===== src/rtl/pulse_proximity_meter_if.sv =====
// Pulse proximity meter bus: control/config in, graded result out.
// master drives configuration and the pulse pin, slave is the meter.
interface pulse_proximity_meter_if #(
  parameter int CNT_W = 16,
  parameter int SEL_W = 3,
  parameter int TOL_W = 8
);
  logic             enable;
  logic             pulse_in;
  logic [SEL_W-1:0] gate_sel;
  logic [CNT_W-1:0] target;
  logic [TOL_W-1:0] tol_fine;
  logic [TOL_W-1:0] tol_coarse;
  logic [CNT_W-1:0] count_out;
  logic             result_vld;
  logic             in_tune;
  logic             near;
  logic             far;
  logic             dir_high;
  logic             overflow;

  modport master (
    output enable, pulse_in, gate_sel, target,
    output tol_fine, tol_coarse,
    input  count_out, result_vld, in_tune,
    input  near, far, dir_high, overflow
  );

  modport slave (
    input  enable, pulse_in, gate_sel, target,
    input  tol_fine, tol_coarse,
    output count_out, result_vld, in_tune,
    output near, far, dir_high, overflow
  );
endinterface


===== src/rtl/pulse_proximity_meter.sv =====
// Counts pulse edges over a 2^n-cycle gate window and grades
// the count against a target with fine/coarse tolerance bands.
module pulse_proximity_meter #(
  parameter int CNT_W     = 16,
  parameter int BASE_LOG2 = 10,
  parameter int SEL_W     = 3,
  parameter int TOL_W     = 8
) (
  input logic clk,
  input logic rst,
  pulse_proximity_meter_if.slave bus
);
  localparam int GW  = BASE_LOG2 + (1 << SEL_W) - 1;
  localparam int GW1 = GW + 1;
  localparam int DW  = CNT_W + 1;
  localparam int CW  = (DW > TOL_W) ? DW : TOL_W;

  typedef enum logic [1:0] {
    IDLE, LOAD, GATE, REPORT
  } state_t;

  state_t           state_q;
  logic [2:0]       sync_q;
  logic [SEL_W-1:0] sel_q;
  logic [CNT_W-1:0] tgt_q;
  logic [CNT_W-1:0] cnt_q, cnt_d;
  logic             ovf_q, ovf_d;
  logic [GW-1:0]    gcnt_q;
  logic [CNT_W-1:0] count_q;
  logic             vld_q, tune_q, near_q;
  logic             far_q, dir_q, ovfo_q;

  logic            edge_w;
  logic [GW1-1:0]  win_w;
  logic            gate_done_w;
  logic [DW-1:0]   diff_w, mag_w;
  logic [CW-1:0]   mag_x, fine_x, coarse_x;
  logic            tune_w, near_w, far_w, dir_w;

  assign edge_w = sync_q[1] & ~sync_q[2];
  assign win_w  = GW1'(1) << (BASE_LOG2 + int'(sel_q));
  assign gate_done_w =
    (({1'b0, gcnt_q} + GW1'(1)) == win_w);

  assign diff_w   = {1'b0, cnt_q} - {1'b0, tgt_q};
  assign mag_w    = diff_w[DW-1] ? (~diff_w + DW'(1))
                                 : diff_w;
  assign mag_x    = CW'(mag_w);
  assign fine_x   = CW'(bus.tol_fine);
  assign coarse_x = CW'(bus.tol_coarse);

  // two-flop synchroniser plus edge-detect flop
  always_ff @(posedge clk or posedge rst) begin
    if (rst) sync_q <= '0;
    else     sync_q <= {sync_q[1:0], bus.pulse_in};
  end

  // saturating edge counter, overflow sticks for the window
  always_comb begin
    cnt_d = cnt_q;
    ovf_d = ovf_q;
    if (edge_w) begin
      if (&cnt_q) ovf_d = 1'b1;
      else        cnt_d = cnt_q + CNT_W'(1);
    end
  end

  // band grading, fine band checked first, overflow forces far
  always_comb begin
    tune_w = 1'b0;
    near_w = 1'b0;
    far_w  = 1'b0;
    dir_w  = (cnt_q > tgt_q);
    if (ovf_q) begin
      far_w = 1'b1;
      dir_w = 1'b1;
    end else if (mag_x <= fine_x) begin
      tune_w = 1'b1;
    end else if (mag_x <= coarse_x) begin
      near_w = 1'b1;
    end else begin
      far_w = 1'b1;
    end
  end

  // window sequencer with registered result outputs
  always_ff @(posedge clk or posedge rst) begin
    if (rst) begin
      state_q <= IDLE;
      sel_q   <= '0;
      tgt_q   <= '0;
      cnt_q   <= '0;
      ovf_q   <= 1'b0;
      gcnt_q  <= '0;
      count_q <= '0;
      vld_q   <= 1'b0;
      tune_q  <= 1'b0;
      near_q  <= 1'b0;
      far_q   <= 1'b0;
      dir_q   <= 1'b0;
      ovfo_q  <= 1'b0;
    end else begin
      vld_q <= 1'b0;
      unique case (state_q)
        IDLE: begin
          if (bus.enable) state_q <= LOAD;
        end
        LOAD: begin
          if (!bus.enable) begin
            state_q <= IDLE;
          end else begin
            sel_q   <= bus.gate_sel;
            tgt_q   <= bus.target;
            cnt_q   <= '0;
            ovf_q   <= 1'b0;
            gcnt_q  <= '0;
            state_q <= GATE;
          end
        end
        GATE: begin
          if (!bus.enable) begin
            state_q <= IDLE;
          end else begin
            cnt_q  <= cnt_d;
            ovf_q  <= ovf_d;
            gcnt_q <= gcnt_q + GW'(1);
            if (gate_done_w) state_q <= REPORT;
          end
        end
        REPORT: begin
          count_q <= cnt_q;
          vld_q   <= 1'b1;
          tune_q  <= tune_w;
          near_q  <= near_w;
          far_q   <= far_w;
          dir_q   <= dir_w;
          ovfo_q  <= ovf_q;
          state_q <= bus.enable ? LOAD : IDLE;
        end
        default: state_q <= IDLE;
      endcase
    end
  end

  assign bus.count_out  = count_q;
  assign bus.result_vld = vld_q;
  assign bus.in_tune    = tune_q;
  assign bus.near       = near_q;
  assign bus.far        = far_q;
  assign bus.dir_high   = dir_q;
  assign bus.overflow   = ovfo_q;
endmodule


===== src/flat_wrapper.sv =====
// flat-port wrapper written by rule: the top's interface ports become plain ports
module pulse_proximity_meter_flat 
#(
  parameter int CNT_W     = 16,
  parameter int BASE_LOG2 = 10,
  parameter int SEL_W     = 3,
  parameter int TOL_W     = 8
)
  (clk, rst, bus_enable, bus_pulse_in, bus_gate_sel, bus_target, bus_tol_fine, bus_tol_coarse, bus_count_out, bus_result_vld, bus_in_tune, bus_near, bus_far, bus_dir_high, bus_overflow);
  pulse_proximity_meter_if #(.CNT_W(CNT_W), .SEL_W(SEL_W), .TOL_W(TOL_W)) bus_i ();
  input logic clk;
  input logic rst;
  input wire logic [$bits(bus_i.enable)-1:0] bus_enable;
  input wire logic [$bits(bus_i.pulse_in)-1:0] bus_pulse_in;
  input wire logic [$bits(bus_i.gate_sel)-1:0] bus_gate_sel;
  input wire logic [$bits(bus_i.target)-1:0] bus_target;
  input wire logic [$bits(bus_i.tol_fine)-1:0] bus_tol_fine;
  input wire logic [$bits(bus_i.tol_coarse)-1:0] bus_tol_coarse;
  output wire logic [$bits(bus_i.count_out)-1:0] bus_count_out;
  output wire logic [$bits(bus_i.result_vld)-1:0] bus_result_vld;
  output wire logic [$bits(bus_i.in_tune)-1:0] bus_in_tune;
  output wire logic [$bits(bus_i.near)-1:0] bus_near;
  output wire logic [$bits(bus_i.far)-1:0] bus_far;
  output wire logic [$bits(bus_i.dir_high)-1:0] bus_dir_high;
  output wire logic [$bits(bus_i.overflow)-1:0] bus_overflow;
  assign bus_i.enable = bus_enable;
  assign bus_i.pulse_in = bus_pulse_in;
  assign bus_i.gate_sel = bus_gate_sel;
  assign bus_i.target = bus_target;
  assign bus_i.tol_fine = bus_tol_fine;
  assign bus_i.tol_coarse = bus_tol_coarse;
  assign bus_count_out = bus_i.count_out;
  assign bus_result_vld = bus_i.result_vld;
  assign bus_in_tune = bus_i.in_tune;
  assign bus_near = bus_i.near;
  assign bus_far = bus_i.far;
  assign bus_dir_high = bus_i.dir_high;
  assign bus_overflow = bus_i.overflow;
  pulse_proximity_meter #(.CNT_W(CNT_W), .BASE_LOG2(BASE_LOG2), .SEL_W(SEL_W), .TOL_W(TOL_W)) u_core (.clk(clk), .rst(rst), .bus(bus_i));
endmodule

===== config.mk =====
export PLATFORM = ihp-sg13g2
export DESIGN_NAME = pulse_proximity_meter_flat
export DESIGN_NICKNAME = d
export VERILOG_FILES = /design/src/rtl/pulse_proximity_meter_if.sv /design/src/rtl/pulse_proximity_meter.sv /design/src/flat_wrapper.sv
export SDC_FILE = /design/constraint.sdc
export NUM_CORES = 1
export LEC_CHECK = 0
export ABC_CLOCK_PERIOD_IN_PS = 2500
export BUFFER_PORTS_ARGS = -buffer_cell sg13g2_buf_2
export CORE_MARGIN = 25
export CORE_UTILIZATION = 40
export DETAILED_ROUTE_END_ITERATION = 16
export PLACE_DENSITY = 0.63
export RECOVER_POWER = 25
export SLEW_MARGIN = 10
export SYNTH_ARGS = -nofsm -noshare
export SYNTH_HDL_FRONTEND = slang
export SYNTH_SLANG_ARGS = --single-unit

===== constraint.sdc =====
create_clock -name clk -period 2.5 [get_ports clk]
set_input_delay 0 -clock clk [delete_from_list [all_inputs] [get_ports clk]]
set_output_delay 0 -clock clk [all_outputs]
set_load 0.02 [all_outputs]

===== ihp-sg13g2_excerpts/config.mk =====
# Excerpt of ihp-sg13g2/config.mk
# A value set with ?= is a default, which the design's own settings replace.
export DONT_USE_CELLS += \
sg13g2_lgcp_1 \
sg13g2_sighold \
sg13g2_slgcp_1 \
sg13g2_dfrbp_2
export CORE_MARGIN ?= 17.5
export PLACE_DENSITY ?= 0.65
export MIN_ROUTING_LAYER    ?= Metal2
export MAX_ROUTING_LAYER    ?= Metal5

===== ihp-sg13g2_excerpts/tech.lef =====
# Excerpt of ihp-sg13g2/lef/sg13g2_tech.lef
LAYER Metal1
  TYPE ROUTING ;
  DIRECTION HORIZONTAL ;
  PITCH 0.42 ;
  WIDTH 0.16 ;
END Metal1
LAYER Metal2
  TYPE ROUTING ;
  DIRECTION VERTICAL ;
  PITCH 0.48 ;
  WIDTH 0.20 ;
END Metal2
LAYER Metal3
  TYPE ROUTING ;
  DIRECTION HORIZONTAL ;
  PITCH 0.42 ;
  WIDTH 0.20 ;
END Metal3
LAYER Metal4
  TYPE ROUTING ;
  DIRECTION VERTICAL ;
  PITCH 0.48 ;
  WIDTH 0.20 ;
END Metal4
LAYER Metal5
  TYPE ROUTING ;
  DIRECTION HORIZONTAL ;
  PITCH 0.42 ;
  WIDTH 0.20 ;
END Metal5
# Excerpt of ihp-sg13g2/lef/sg13g2_stdcell.lef
SITE CoreSite
  CLASS CORE ;
  SIZE 0.48 BY 3.78 ;
END CoreSite

===== ihp-sg13g2_excerpts/setRC.tcl =====
# Excerpt of ihp-sg13g2/setRC.tcl
# Resistance in kohm and capacitance in pF, per um of wire. Final timing uses extracted values instead.
set_layer_rc -layer Metal2 -resistance 2.53519E-03 -capacitance 1.69121E-04
set_layer_rc -layer Metal3 -resistance 1.54329E-03 -capacitance 1.82832E-04
set_layer_rc -layer Metal4 -resistance 6.31424E-04 -capacitance 1.66454E-04
set_layer_rc -layer Metal5 -resistance 6.84051E-04 -capacitance 8.57431E-05
set_wire_rc -signal -resistance 2.07259E-03 -capacitance 1.73072E-04
set_wire_rc -clock -resistance 2.48603E-03 -capacitance 1.44812E-04

===== ihp-sg13g2_excerpts/cells.lib =====
/* An excerpt, not the whole library; the values are those that the flow read. It holds, for a
   selection of cell families, the type with the most total area after synthesis of run 1. It also
   covers part of the worst setup path after layout of run 1. Delay tables are given for some arcs
   of that path, cut to the rows and columns near its slews and loads. Everything else is left out.
   */
/* ihp-sg13g2/lib/sg13g2_stdcell_typ_1p20V_25C.lib */
library (sg13g2_stdcell_typ_1p20V_25C) {
  delay_model : table_lookup;
  capacitive_load_unit (1,pf);
  leakage_power_unit : "1pW";
  time_unit : "1ns";
  voltage_unit : "1V";
  nom_temperature : 25;
  nom_voltage : 1.2;
  operating_conditions (sg13g2_stdcell_typ_1p20V_25C) {
    process : 1;
    temperature : 25;
    voltage : 1.2;
  }
  lu_table_template (TIMING_DELAY_7x7ds1) {
    variable_1 : input_net_transition;
    variable_2 : total_output_net_capacitance;
  }
  cell (sg13g2_a21oi_1) {
    area : 9.072;
    pin (Y) {
      direction : "output";
      function : "!((A1*A2)+B1)";
      max_capacitance : 0.3;
      timing () {
        related_pin : "A2";
        timing_sense : negative_unate;
        timing_type : combinational;
        cell_rise (TIMING_DELAY_7x7ds1) {
          index_1 ("0.0186, 0.0966");
          index_2 ("0.001, 0.0234");
          values ( \
            "0.0549455, 0.186451", \
            "0.0831245, 0.219637" \
          );
        }
      }
    }
    pin (A1) {
      direction : "input";
      capacitance : 0.00301392;
    }
    pin (A2) {
      direction : "input";
      capacitance : 0.00304949;
    }
    pin (B1) {
      direction : "input";
      capacitance : 0.00287829;
    }
  }
  cell (sg13g2_and4_1) {
    area : 14.5152;
    pin (X) {
      direction : "output";
      function : "(A*B*C*D)";
      max_capacitance : 0.3;
      timing () {
        related_pin : "C";
        timing_sense : positive_unate;
        timing_type : combinational;
        cell_rise (TIMING_DELAY_7x7ds1) {
          index_1 ("0.0186, 0.0966");
          index_2 ("0.001, 0.0234");
          values ( \
            "0.135677, 0.218892", \
            "0.163985, 0.247489" \
          );
        }
      }
    }
    pin (A) {
      direction : "input";
      capacitance : 0.00236977;
    }
    pin (B) {
      direction : "input";
      capacitance : 0.00249579;
    }
    pin (C) {
      direction : "input";
      capacitance : 0.00249119;
    }
    pin (D) {
      direction : "input";
      capacitance : 0.00249915;
    }
  }
  cell (sg13g2_buf_2) {
    area : 9.072;
    pin (X) {
      direction : "output";
      function : "A";
      max_capacitance : 0.6;
      timing () {
        related_pin : "A";
        timing_sense : positive_unate;
        timing_type : combinational;
        cell_fall (TIMING_DELAY_7x7ds1) {
          index_1 ("0.0186, 0.0966");
          index_2 ("0.001, 0.0468");
          values ( \
            "0.0610477, 0.122568", \
            "0.0973287, 0.160149" \
          );
        }
      }
    }
    pin (A) {
      direction : "input";
      capacitance : 0.00261926;
    }
  }
  cell (sg13g2_dfrbpq_1) {
    area : 48.9888;
    cell_leakage_power : 510.516;
    pin (Q) {
      direction : "output";
      function : "IQ";
      max_capacitance : 0.3;
    }
    pin (CLK) {
      direction : "input";
      capacitance : 0.00276968;
    }
    pin (D) {
      direction : "input";
      capacitance : 0.00141962;
    }
    pin (RESET_B) {
      direction : "input";
      capacitance : 0.00508666;
    }
    ff (IQ,IQN) {
      clear : "RESET_B'";
      clocked_on : "CLK";
      next_state : "D";
    }
  }
  cell (sg13g2_mux2_1) {
    area : 18.144;
    cell_leakage_power : 246.339;
    pin (X) {
      direction : "output";
      function : "(!S*A0)+(S*A1)";
      max_capacitance : 0.3;
      timing () {
        related_pin : "A0";
        timing_sense : positive_unate;
        timing_type : combinational;
        cell_rise (TIMING_DELAY_7x7ds1) {
          index_1 ("0.0966, 0.174");
          index_2 ("0.001, 0.0234, 0.039");
          values ( \
            "0.112718, 0.182556, 0.226343", \
            "0.136505, 0.207222, 0.25115" \
          );
        }
      }
    }
    pin (A0) {
      direction : "input";
      capacitance : 0.00278055;
    }
    pin (A1) {
      direction : "input";
      capacitance : 0.00288461;
    }
    pin (S) {
      direction : "input";
      capacitance : 0.00505031;
    }
  }
  cell (sg13g2_nand2_1) {
    area : 7.2576;
    cell_leakage_power : 81.2456;
    pin (Y) {
      direction : "output";
      function : "!(A*B)";
      max_capacitance : 0.3;
    }
    pin (A) {
      direction : "input";
      capacitance : 0.00288593;
    }
    pin (B) {
      direction : "input";
      capacitance : 0.00297812;
    }
  }
  cell (sg13g2_nor3_2) {
    area : 16.3296;
    pin (Y) {
      direction : "output";
      function : "!(A+B+C)";
      max_capacitance : 0.6;
      timing () {
        related_pin : "B";
        timing_sense : negative_unate;
        timing_type : combinational;
        cell_fall (TIMING_DELAY_7x7ds1) {
          index_1 ("0.0966, 0.174");
          index_2 ("0.001, 0.0468");
          values ( \
            "0.0530125, 0.125909", \
            "0.0680966, 0.161696" \
          );
        }
      }
    }
    pin (A) {
      direction : "input";
      capacitance : 0.00575969;
    }
    pin (B) {
      direction : "input";
      capacitance : 0.0057518;
    }
    pin (C) {
      direction : "input";
      capacitance : 0.00557185;
    }
  }
  cell (sg13g2_o21ai_1) {
    area : 9.072;
    cell_leakage_power : 126.64;
    pin (Y) {
      direction : "output";
      function : "!((A1+A2)*B1)";
      max_capacitance : 0.3;
    }
    pin (A1) {
      direction : "input";
      capacitance : 0.00337155;
    }
    pin (A2) {
      direction : "input";
      capacitance : 0.0033406;
    }
    pin (B1) {
      direction : "input";
      capacitance : 0.00320963;
    }
  }
}

* Cells and area after synthesis of run 1, for the excerpt's cell types
** Instances and area
- dfrbpq_1 :: count 80, area of all instances 3919.1 um^2
- o21ai_1 :: count 81, area of all instances 734.8 um^2
- mux2_1 :: count 32, area of all instances 580.6 um^2
- nand2_1 :: count 63, area of all instances 457.2 um^2
- a21oi_1 :: count 39, area of all instances 353.8 um^2
- buf_2 :: count 14, area of all instances 127.0 um^2
- and4_1 :: count 8, area of all instances 116.1 um^2
- nor3_2 :: count 1, area of all instances 16.3 um^2
- other types (29) :: count 415, area of all instances 4201.8 um^2
- total :: count 733, area of all instances 10506.9 um^2

* Slew, load and delay along the final worst setup path of run 1
With extracted wires. A load is pins plus wire; the timer also models wire resistance, so a delay can differ from the table's value at that load.
** Launch
- Kind :: register to register
- Clock arrival at the launching flip-flop :: 0.2944 ns
** Arcs
- dfrbpq_1 :: pins CLK -> Q, transitions rise -> rise, wire delay to the input 0.0000 ns, input slew 0.0276 ns, fanout 6, output load 0.0305 pF, arc delay 0.2455 ns, output arrival 0.5399 ns
- nand3b_1 :: pins B -> Y, transitions rise -> fall, wire delay to the input 0.0002 ns, input slew 0.1291 ns, fanout 2, output load 0.0105 pF, arc delay 0.1519 ns, output arrival 0.6920 ns
- nor2_1 :: pins B -> Y, transitions fall -> rise, wire delay to the input 0.0001 ns, input slew 0.1176 ns, fanout 4, output load 0.0171 pF, arc delay 0.1700 ns, output arrival 0.8620 ns
- nor3_2 :: pins B -> Y, transitions rise -> fall, wire delay to the input 0.0002 ns, input slew 0.1655 ns, fanout 5, output load 0.0229 pF, arc delay 0.1100 ns, output arrival 0.9722 ns
- a221oi_1 :: pins B2 -> Y, transitions fall -> rise, wire delay to the input 0.0002 ns, input slew 0.0836 ns, fanout 3, output load 0.0137 pF, arc delay 0.2455 ns, output arrival 1.2180 ns
- o21ai_1 :: pins A1 -> Y, transitions rise -> fall, wire delay to the input 0.0002 ns, input slew 0.2308 ns, fanout 1, output load 0.0035 pF, arc delay 0.1117 ns, output arrival 1.3299 ns
- buf_2 :: pins A -> X, transitions fall -> fall, wire delay to the input 0.0000 ns, input slew 0.0645 ns, fanout 2, output load 0.0204 pF, arc delay 0.1085 ns, output arrival 1.4384 ns
- a21oi_1 :: pins A2 -> Y, transitions fall -> rise, wire delay to the input 0.0005 ns, input slew 0.0440 ns, fanout 1, output load 0.0078 pF, arc delay 0.1047 ns, output arrival 1.5436 ns
- o21ai_1 :: pins A2 -> Y, transitions rise -> fall, wire delay to the input 0.0002 ns, input slew 0.1002 ns, fanout 1, output load 0.0091 pF, arc delay 0.1020 ns, output arrival 1.6458 ns
- a21o_1 :: pins A2 -> X, transitions fall -> fall, wire delay to the input 0.0001 ns, input slew 0.0740 ns, fanout 1, output load 0.0081 pF, arc delay 0.1434 ns, output arrival 1.7893 ns
- xor2_1 :: pins B -> X, transitions fall -> fall, wire delay to the input 0.0001 ns, input slew 0.0413 ns, fanout 2, output load 0.0123 pF, arc delay 0.1210 ns, output arrival 1.9104 ns
- nor4_1 :: pins B -> Y, transitions fall -> rise, wire delay to the input 0.0002 ns, input slew 0.0979 ns, fanout 1, output load 0.0058 pF, arc delay 0.1931 ns, output arrival 2.1037 ns
- mux2_1 :: pins A0 -> X, transitions rise -> rise, wire delay to the input 0.0001 ns, input slew 0.1608 ns, fanout 3, output load 0.0127 pF, arc delay 0.1693 ns, output arrival 2.2730 ns
- and4_1 :: pins C -> X, transitions rise -> rise, wire delay to the input 0.0002 ns, input slew 0.0672 ns, fanout 3, output load 0.0117 pF, arc delay 0.1930 ns, output arrival 2.4661 ns
- a21o_1 :: pins A1 -> X, transitions rise -> rise, wire delay to the input 0.0001 ns, input slew 0.0701 ns, fanout 1, output load 0.0020 pF, arc delay 0.1077 ns, output arrival 2.5739 ns
** End of the path
- Data arrival time :: 2.5739 ns
- Required time :: 2.6839 ns
- Path slack :: 0.1100 ns

==> metrics, run 1 <==
slowest stage delay, CP around 0.25 ns; Crit Reg-Reg Startpoint u_core.tgt_q[1]$_DFFE_PP0P_; FF+latch count, synth 80; mean area per synthesized cell roughly 14 um2; Worst Tran Pin Value about 0.33 ns; initial antenna violation count 0; synth top area cells dfrbpq_1 (37%), o21ai_1 (7.0%), mux2_1 (5.5%); Metal2 wire length about 12000 um; post-synthesis compound-gate area fraction approximately 16%; CP endpoint kind register; DRT iter0 DRCs between 400 and 500; setup total negative slack 0 ns; CTS buffer count 17; Avg Vias per Cell approximately 6.6; xor and xnor area share after synthesis between 6 and 7%; number of global-route vias before repair ~5400; largest net degree at the start of global routing 17; hold wc startpoint bus_tol_coarse[7]; Slew Limit Fails 0; # DRC 0; Starting Density roughly 41%; detailed-route via count approximately 5600; first-pass GRT wire length approximately 35000 um; n_diodes 0; die width approximately 210 um; Yosys warnings 1; final setup violation count 0; gr usage total 6.65%; reg2reg end u_core.bus.in_tune$_DFFE_PP0P_; final hold vios 0; antenna-violating nets left 0; row cnt 42; HP Class input port to register; Layout area overhead 17.2%; First-pass DRT Iterations 5; WL/cell between 20 and 30 um; failing checks max-fanout violations; Peak VDD IR a little under 7000 uV; # IOs 61; simple-gate share of the synthesized area about 28%; IO Port Bufs 60; multiplexer share of the synthesized area between 5 and 6%; syn_nets about 770; routed wl Metal3 9530 um; Achievable Freq 418 MHz; flop-to-flop setup slack 0.11 ns; Post-Synthesis Cells roughly 730; Fin Hold WS around 0.039 ns; CTS sink count 80; DP Wirelength 17700 um; grt ovf 0; Worst Path Arrival ~2.6 ns; synthesized cell area roughly 11000 um2; critical path class register to register; CP required 2.68 ns; # fillers roughly 1600; Seq/Total Area, Yosys between 30% and 40%; max-fanout violation count 1; Final Cycle Share a little over nine tenths; status complete, but fails checks; clock skew after layout 0.00562 ns; die height 212 um; clk slew on worst S/H paths approximately 0.03 ns; area of the multi-input gates 5950 um2; synth unique cells 37; Reg area a little under 4000 um2; Root Buffer buf_8; Critical Path Source Type register; die area 45000 um2; NumNets Final 898; Worst slew margin 87.0%; max-cap violation count 0; crit-path max FO 6; core area ~26000 um2; Post-Route WL between 20000 and 25000 um; Hold Path Depth 5; Period minus WS final between 2 and 2.5 ns; worst skew pair latency approximately 0.30 ns; critical path cell sequence nand3b_1 > nor2_1 > nor3_2 > a221oi_1 > o21ai_1 > buf_2 > a21oi_1 > o21ai_1 > a21o_1 > xor2_1 > nor4_1 > mux2_1 > and4_1 > a21o_1; Hold EP u_core.bus.near$_DFFE_PP0P_; layout cell share with drive strength beyond 1 between 10% and 20%; cell leakage power slightly below 900 nW; RD Place Congestion a little over 0.5; main combinational cell family by area after synthesis simple AND/OR/NAND/NOR gates; Max clock buf depth 2; slowest cell on the critical path dfrbpq_1; H-tree levels 4; tap cell count 0; post-synth top area share a little under two fifths; Metal4 WL 827 um; PD cells slightly above 400 nW/um2; Reg2Reg Depth 14; CTS tree built; post-synth top area cell dfrbpq_1
## synthesized netlist by cell type
cell type  count
buf_4          1
xnor2_1       22
nand4_1       23
nand3b_1       9
inv_1         30
xor2_1        28
a21oi_2        3
nor2b_1       24
nand2b_1      23
dfrbpq_1      80
buf_8          4
nor3_2         1
nor4_2         2
and2_1        24
a221oi_1      17
or4_1          2
nand2_1       63
nor3_1        14
or3_2          1
and4_1         8
nand2b_2       2
a22oi_1        9
nor2_2         1
o21ai_1       81
or3_1          5
or2_1          8
a21oi_1       39
buf_2         14
a21o_1        20
nand3_1       28
and3_2         1
and3_1         6
nand2_2        1
nor4_1         9
nor2_1        63
buf_1         35
mux2_1        32
## how the worst max path moves through the flow
stage                                     start                             end  slack [ns]  cells after the start
global route        u_core.tgt_q[1]$_DFFE_PP0P_  u_core.bus.in_tune$_DFFE_PP0P_       -0.02                     14
CTS                 u_core.tgt_q[1]$_DFFE_PP0P_  u_core.bus.in_tune$_DFFE_PP0P_        0.06                     13
detailed placement  u_core.tgt_q[1]$_DFFE_PP0P_  u_core.bus.in_tune$_DFFE_PP0P_        0.06                     13
finish              u_core.tgt_q[1]$_DFFE_PP0P_  u_core.bus.in_tune$_DFFE_PP0P_        0.11                     14
global placement    u_core.tgt_q[1]$_DFFE_PP0P_  u_core.bus.in_tune$_DFFE_PP0P_        0.12                     13
floorplan           u_core.cnt_q[0]$_DFFE_PP0P_      u_core.bus.far$_DFFE_PP0P_        0.34                     15
## through the flow
stage	power, mW	utilization, %	instances	worst slack (ns)	cell area [um2]
after floorplan	3.24	-	733	0.340	10500
after global placement	3.50	43.0	798	0.123	11000
after detailed placement	3.54	43.0	798	0.0618	11000
after CTS	4.95	47.3	836	0.0565	12100
after global routing	5.29	48.1	857	-0.0245	12300
final	5.03	48.1	857	0.110	12300
## worst max-delay path, delay by kind of cell, from the launching register on
family                    cells  cell delay, ns
AOI/OAI and AO/OA             6            0.81
xor gates and xnor gates      1            0.12
buffers and inverters         1            0.11
DFF                           1            0.25
muxes                         1            0.17
and+or+nand+nor               5            0.81
## logic make-up (layout without fill, tap and decap cells)
group / Yosys count / after routing
buf+inv: 84 / 208
simple gates: 318 / 318
xor+xnor: 50 / 50
compound gates: 169 / 169
flops: 80 / 80
mux: 32 / 32
## what timing repair did
action	4_1_cts	5_1_grt
endpoints found under the setup margin	0	3
resized for setup	0	7
setup buffers	0	21
hold endpoints to repair	22	0
hold buffers	21	0
## state kept, by name, summed over array words and instances, names as in the netlist, 2 cells and up
| register | cells |
|---|---|
| u_core.cnt_q | 16 |
| u_core.sel_q | 3 |
| u_core.gcnt_q | 17 |
| u_core.state_q | 2 |
| u_core.bus.count_out | 16 |
| u_core.sync_q | 3 |
| u_core.tgt_q | 16 |
## final cells by class
type | count | share of cell area [%]
inverters | 30 | 1.34
repair buffers | 161 | 12.4
multi-input cells | 569 | 48.3
flip-flops and latches | 80 | 31.9
clock buffers | 17 | 6.08
## placed cells by master (no fill, tap or decap), drive strengths merged, types with 9 or more instances in the layout
master / instances
a21oi: 42
nor2b: 24
mux2: 32
nand3: 28
a22oi: 9
nand3b: 9
nand4: 23
and2: 24
nand2b: 25
xnor2: 22
a221oi: 17
nor2: 64
inv: 30
nor4: 11
xor2: 28
dlygate4sd3: 21
buf: 157
nand2: 64
nor3: 15
a21o: 20
o21ai: 81
dfrbpq: 80
## where the power goes
| part | total (mW) | switching [mW] | internal, mW |
|---|---|---|---|
| combinational | 1.58 | 0.876 | 0.706 |
| sequential | 2.08 | 0.113 | 1.97 |
| clock | 1.37 | 0.412 | 0.956 |
| total | 5.03 | 1.40 | 3.63 |
## layer usage
metal | vias to the layer above | track usage (%) | share of wire (%)
Metal1 | 2860 | - | -
Metal2 | 2594 | 17.4 | 54
Metal3 | 175 | 10.0 | 42
Metal4 | 2 | 0 | 3.7
Metal5 | - | 0 | 0.031
No activity file was read; power rests on OpenSTA's default activity.
==> run 2: changes to the inputs <==
Settings changed: BUFFER_PORTS_ARGS -buffer_cell sg13g2_buf_2 to -buffer_cell sg13g2_buf_4.
==> metrics, run 2 (synthesis gave the netlist of run 1 again) <==
Post-Route WL ~22000 um; First-pass DRT Iterations 5; CTS sink count 80; Worst slew margin slightly below 90%; final hold vios 0; Critical Path Source Type register; NumNets Final ~900; DRT iter0 DRCs 369; DP Wirelength about 18000 um; max-fanout violation count 1; max-cap violation count 0; WL/cell approximately 26 um; H-tree levels 4; die height 212 um; n_diodes 0; Max clock buf depth 2; # DRC 0; layout cell share with drive strength beyond 1 just under 10%; row cnt 42; detailed-route via count 5595; status complete, but fails checks; Fin Hold WS between 0.01 and 0.015 ns; core area approximately 26000 um2; failing checks max-fanout violations; clock skew after layout approximately 0.013 ns; final core occ 48.7%; setup total negative slack 0 ns; Top reg by flops u_core.gcnt_q; Avg Vias per Cell about 6.5; worst skew pair latency about 0.30 ns; clk slew on worst S/H paths ~0.030 ns; Cell Count Post-Placement between 800 and 900; CTS buffer count 17; IO Port Bufs 60; HP Class input port to register; Final Instance Count excl. Fillers 858; Final Cycle Share 93.5%; Post-Place Worst Slack between 0.015 and 0.02 ns; most frequent cells in the layout buf_1 (89), o21ai_1 (81), dfrbpq_1 (76); grt ovf 0; fin worst setup slack 0.164 ns; Worst Tran Pin Value 0.315 ns; Period minus WS final 2.34 ns; Layout area overhead 18.6%; gr usage total 6.74%; largest net degree at the start of global routing 17; most common cell after layout, fill and taps aside buf_1; die width 212 um; crit-path max FO 8; final setup violation count 0; tap cell count 0; # IOs 61; CP required approximately 2.7 ns; die area 45000 um2; # fillers roughly 1500; antenna-violating nets left 0; Root Buffer buf_8; critical path class register to register; cell leakage power 893 nW; PD cells ~400 nW/um2; total chip power between 5 and 6 mW; Slew Limit Fails 0; Achievable Freq ~430 MHz; post-route cell area between 10000 and 15000 um2; number of global-route vias before repair 5606; CP endpoint kind register; initial antenna violation count 0; max reg flops 17; first-pass GRT wire length between 30000 and 40000 um; CTS tree built; Peak VDD IR roughly 7000 uV; RD Place Congestion 0.516; Post-DP Area approximately 11000 um2; Starting Density just over 40%; Worst Path Arrival ~2.5 ns
[run 2: area by class of cell]
type / count / area [um2] / share of cell area (%)
timing repair buffer: 162 / 1690 / 13.5
sequential: 80 / 3930 / 31.5
multi-input combinational: 569 / 5940 / 47.7
clock buffer: 17 / 749 / 6.01
inverter: 30 / 163 / 1.31
[run 2: power by group]
group          internal, mW  switching, mW
sequential             1.97          0.117
combinational         0.693          0.873
clock                 0.957          0.417
total                  3.62           1.41
[run 2: metal layers]
metal | routed length [um] | GRT usage, %
Metal2 | 12000 | 17.3
Metal3 | 9580 | 10.3
Metal4 | 656 | 0.0585
Metal5 | 0 | 0
[run 2: path summary, 6_finish.rpt]
kind,start,end,slack (ns),depth (start not counted)
worst min-delay path,bus_tol_coarse[7],u_core.bus.near$_DFFE_PP0P_,0.01,5
worst min register to register,u_core.sync_q[0]$_DFF_PP0_,u_core.sync_q[1]$_DFF_PP0_,0.20,0
min in group asynchronous,rst,u_core.bus.overflow$_DFFE_PP0P_,0.48,3
worst max register to register,u_core.cnt_q[1]$_DFFE_PP0P_,u_core.bus.far$_DFFE_PP0P_,0.16,14
worst max-delay path,u_core.cnt_q[1]$_DFFE_PP0P_,u_core.bus.far$_DFFE_PP0P_,0.16,14
max in group asynchronous,rst,u_core.bus.count_out[6]$_DFFE_PP0P_,1.23,6
[run 2: critical path: stages (launching register included)]
cell      delay [ns]
dfrbpq_1        0.26
buf_1           0.17
xnor2_1         0.24
mux2_1          0.23
nor2b_1         0.08
a21oi_1         0.12
a22oi_1         0.09
or3_1           0.22
and3_1          0.11
a221oi_1        0.08
and4_1          0.20
nor4_1          0.05
or3_2           0.19
and3_1          0.09
a221oi_1        0.07
[run 2: what timing repair did]
| action | CTS | global route |
|---|---|---|
| resized for setup | 0 | 10 |
| endpoints found under the hold margin | 25 | 0 |
| setup endpoints to repair | 1 | 3 |
| hold buffers | 22 | 0 |
| pin swaps | 1 | 11 |
| gates cloned | 0 | 0 |
| setup buffers | 1 | 14 |
==> run 3: changes to the inputs <==
Settings changed: PLACE_DENSITY 0.63 to default, RECOVER_POWER 25 to 50.
==> metrics, run 3 (synthesis gave the netlist of run 1 again) <==
RD Place Congestion between 0.5 and 0.6; most frequent cells in the layout buf_1 (90), o21ai_1 (81), dfrbpq_1 (80); # IOs 61; # DRC 0; reg2reg end u_core.bus.in_tune$_DFFE_PP0P_; Final Cycle Share 96.6%; Clock power frac 27.3%; Starting Density between 40% and 50%; row cnt 42; Comb pwr share 31.2%; failing checks max-fanout violations; CTS sink count 80; Post-Route WL roughly 22000 um; Post-Place Worst Slack -0.0172 ns; Crit Reg-Reg Startpoint u_core.tgt_q[1]$_DFFE_PP0P_; Layout area overhead 18.2%; core area between 20000 and 30000 um2; CP endpoint kind register; max-fanout violation count 1; flop-to-flop setup slack roughly 0.085 ns; max-cap violation count 0; first-pass GRT wire length 34700 um; PD cells 405 nW/um2; CTS buffer count 17; CTS tree built; max reg flops 17; Peak VDD IR 4620 uV; die area approximately 45000 um2; NumNets Final 894; die width 212 um; final setup violation count 0; final hold vios 0; critical path class register to register; cell leakage power 897 nW; Final Instance Count excl. Fillers 853; largest net degree at the start of global routing 17; Slew Limit Fails 0; clk slew on worst S/H paths ~0.03 ns; Worst Path Arrival 2.59 ns; tap cell count 0; Sw Share 28.3%; Hold EP u_core.bus.far$_DFFE_PP0P_; P_int roughly 3.6 mW; hold wc startpoint bus_tol_fine[6]; DP Wirelength between 15000 and 20000 um; CP startpoint u_core.tgt_q[1]$_DFFE_PP0P_; n_diodes 0; # fillers between 1500 and 2000; status complete, but fails checks; HP Class input port to register; Post-DP Area between 10000 and 15000 um2; final core occ 48.5%; Hold Path Depth 5; Avg Vias per Cell 6.68; Fin Hold WS approximately 0.12 ns; routed wl Metal3 roughly 9900 um; Period minus WS final approximately 2.4 ns; layout cell share with drive strength beyond 1 under 10%; initial antenna violation count 0; Metal2 wire length between 10000 and 15000 um; H-tree levels 4; Reg2Reg Depth 15; fin worst setup slack between 0.08 and 0.09 ns; CP required 2.68 ns; sequential share of power between 40% and 50%; post-route cell area approximately 12000 um2; Achievable Freq 414 MHz; First-pass DRT Iterations 4; NetSw between 1 and 1.5 mW; WL/cell 26.3 um; Max clock buf depth 2; worst skew pair latency 0.30 ns; Cell Count Post-Placement about 800; most common cell after layout, fill and taps aside buf_1; grt ovf 0; Worst slew margin a little under nine tenths; die height roughly 210 um; crit-path max FO 6; Metal4 WL approximately 930 um; detailed-route via count about 5700; Worst Tran Pin Value 0.372 ns; number of global-route vias before repair 5492; highest metal layer with signal wires Metal4; gr usage total under 10%; clock skew after layout approximately 0.011 ns; Top reg by flops u_core.gcnt_q; antenna-violating nets left 0; DRT iter0 DRCs 407; IO Port Bufs 60; Root Buffer buf_8; Critical Path Source Type register
## run 3: critical path: stages, from the launching register on
cell	delay, ns
dfrbpq_1	0.24
inv_1	0.11
a221oi_1	0.17
buf_2	0.13
nor3_2	0.05
a221oi_1	0.21
buf_1	0.13
o21ai_1	0.09
nor2_1	0.14
o21ai_1	0.11
a21o_1	0.14
xor2_1	0.12
and4_1	0.22
mux2_1	0.14
and4_1	0.19
a21o_1	0.11
## run 3: power groups by stage
stage | Combinational (mW) | Clock [mW] | Sequential [mW]
2_1_floorplan | 1.18 | 0 | 2.06
3_3_place_gp | 1.44 | 0 | 2.11
3_5_place_dp | 1.48 | 0 | 2.11
4_1_cts | 1.51 | 1.39 | 2.09
5_1_grt | 1.72 | 1.45 | 2.11
6_report | 1.57 | 1.37 | 2.09
## run 3: repair_timing
action	CTS	global route
endpoints found under the setup margin	2	9
endpoints found under the hold margin	25	0
hold buffers	22	0
pin swaps	1	6
gates resized for setup	0	7
gates cloned	0	0
setup buffers	1	12
## run 3: through the flow
step           TNS (ns)  power (mW)
6_report              0        5.03
5_1_grt         -0.0694        5.28
4_1_cts               0        5.00
3_5_place_dp    -0.0176        3.59
3_3_place_gp          0        3.54
2_1_floorplan         0        3.24
## run 3: worst max-delay path by stage
stage	slack (ns)	to	cells past startpoint
after floorplan	0.34	u_core.bus.far$_DFFE_PP0P_	15
after global placement	0.09	u_core.bus.in_tune$_DFFE_PP0P_	14
after detailed placement	-0.02	u_core.bus.in_tune$_DFFE_PP0P_	14
after CTS	0.01	u_core.bus.in_tune$_DFFE_PP0P_	14
after global routing	-0.03	u_core.bus.near$_DFFE_PP0P_	16
final	0.08	u_core.bus.in_tune$_DFFE_PP0P_	15
## run 3: layout make-up
| cell class | instances | area, um2 | area share [%] |
|---|---|---|---|
| multi-input combinational | 569 | 5960 | 48.0 |
| sequential | 80 | 3920 | 31.6 |
| timing repair buffer | 157 | 1630 | 13.1 |
| clock buffer | 17 | 749 | 6.03 |
| inverter | 30 | 163 | 1.31 |
## run 3: routing by layer
| metal | up-vias | GRT usage, % |
|---|---|---|
| Metal5 | - | 0 |
| Metal4 | 0 | 0.166 |
| Metal3 | 177 | 10.3 |
| Metal2 | 2672 | 16.3 |
| Metal1 | 2853 | - |
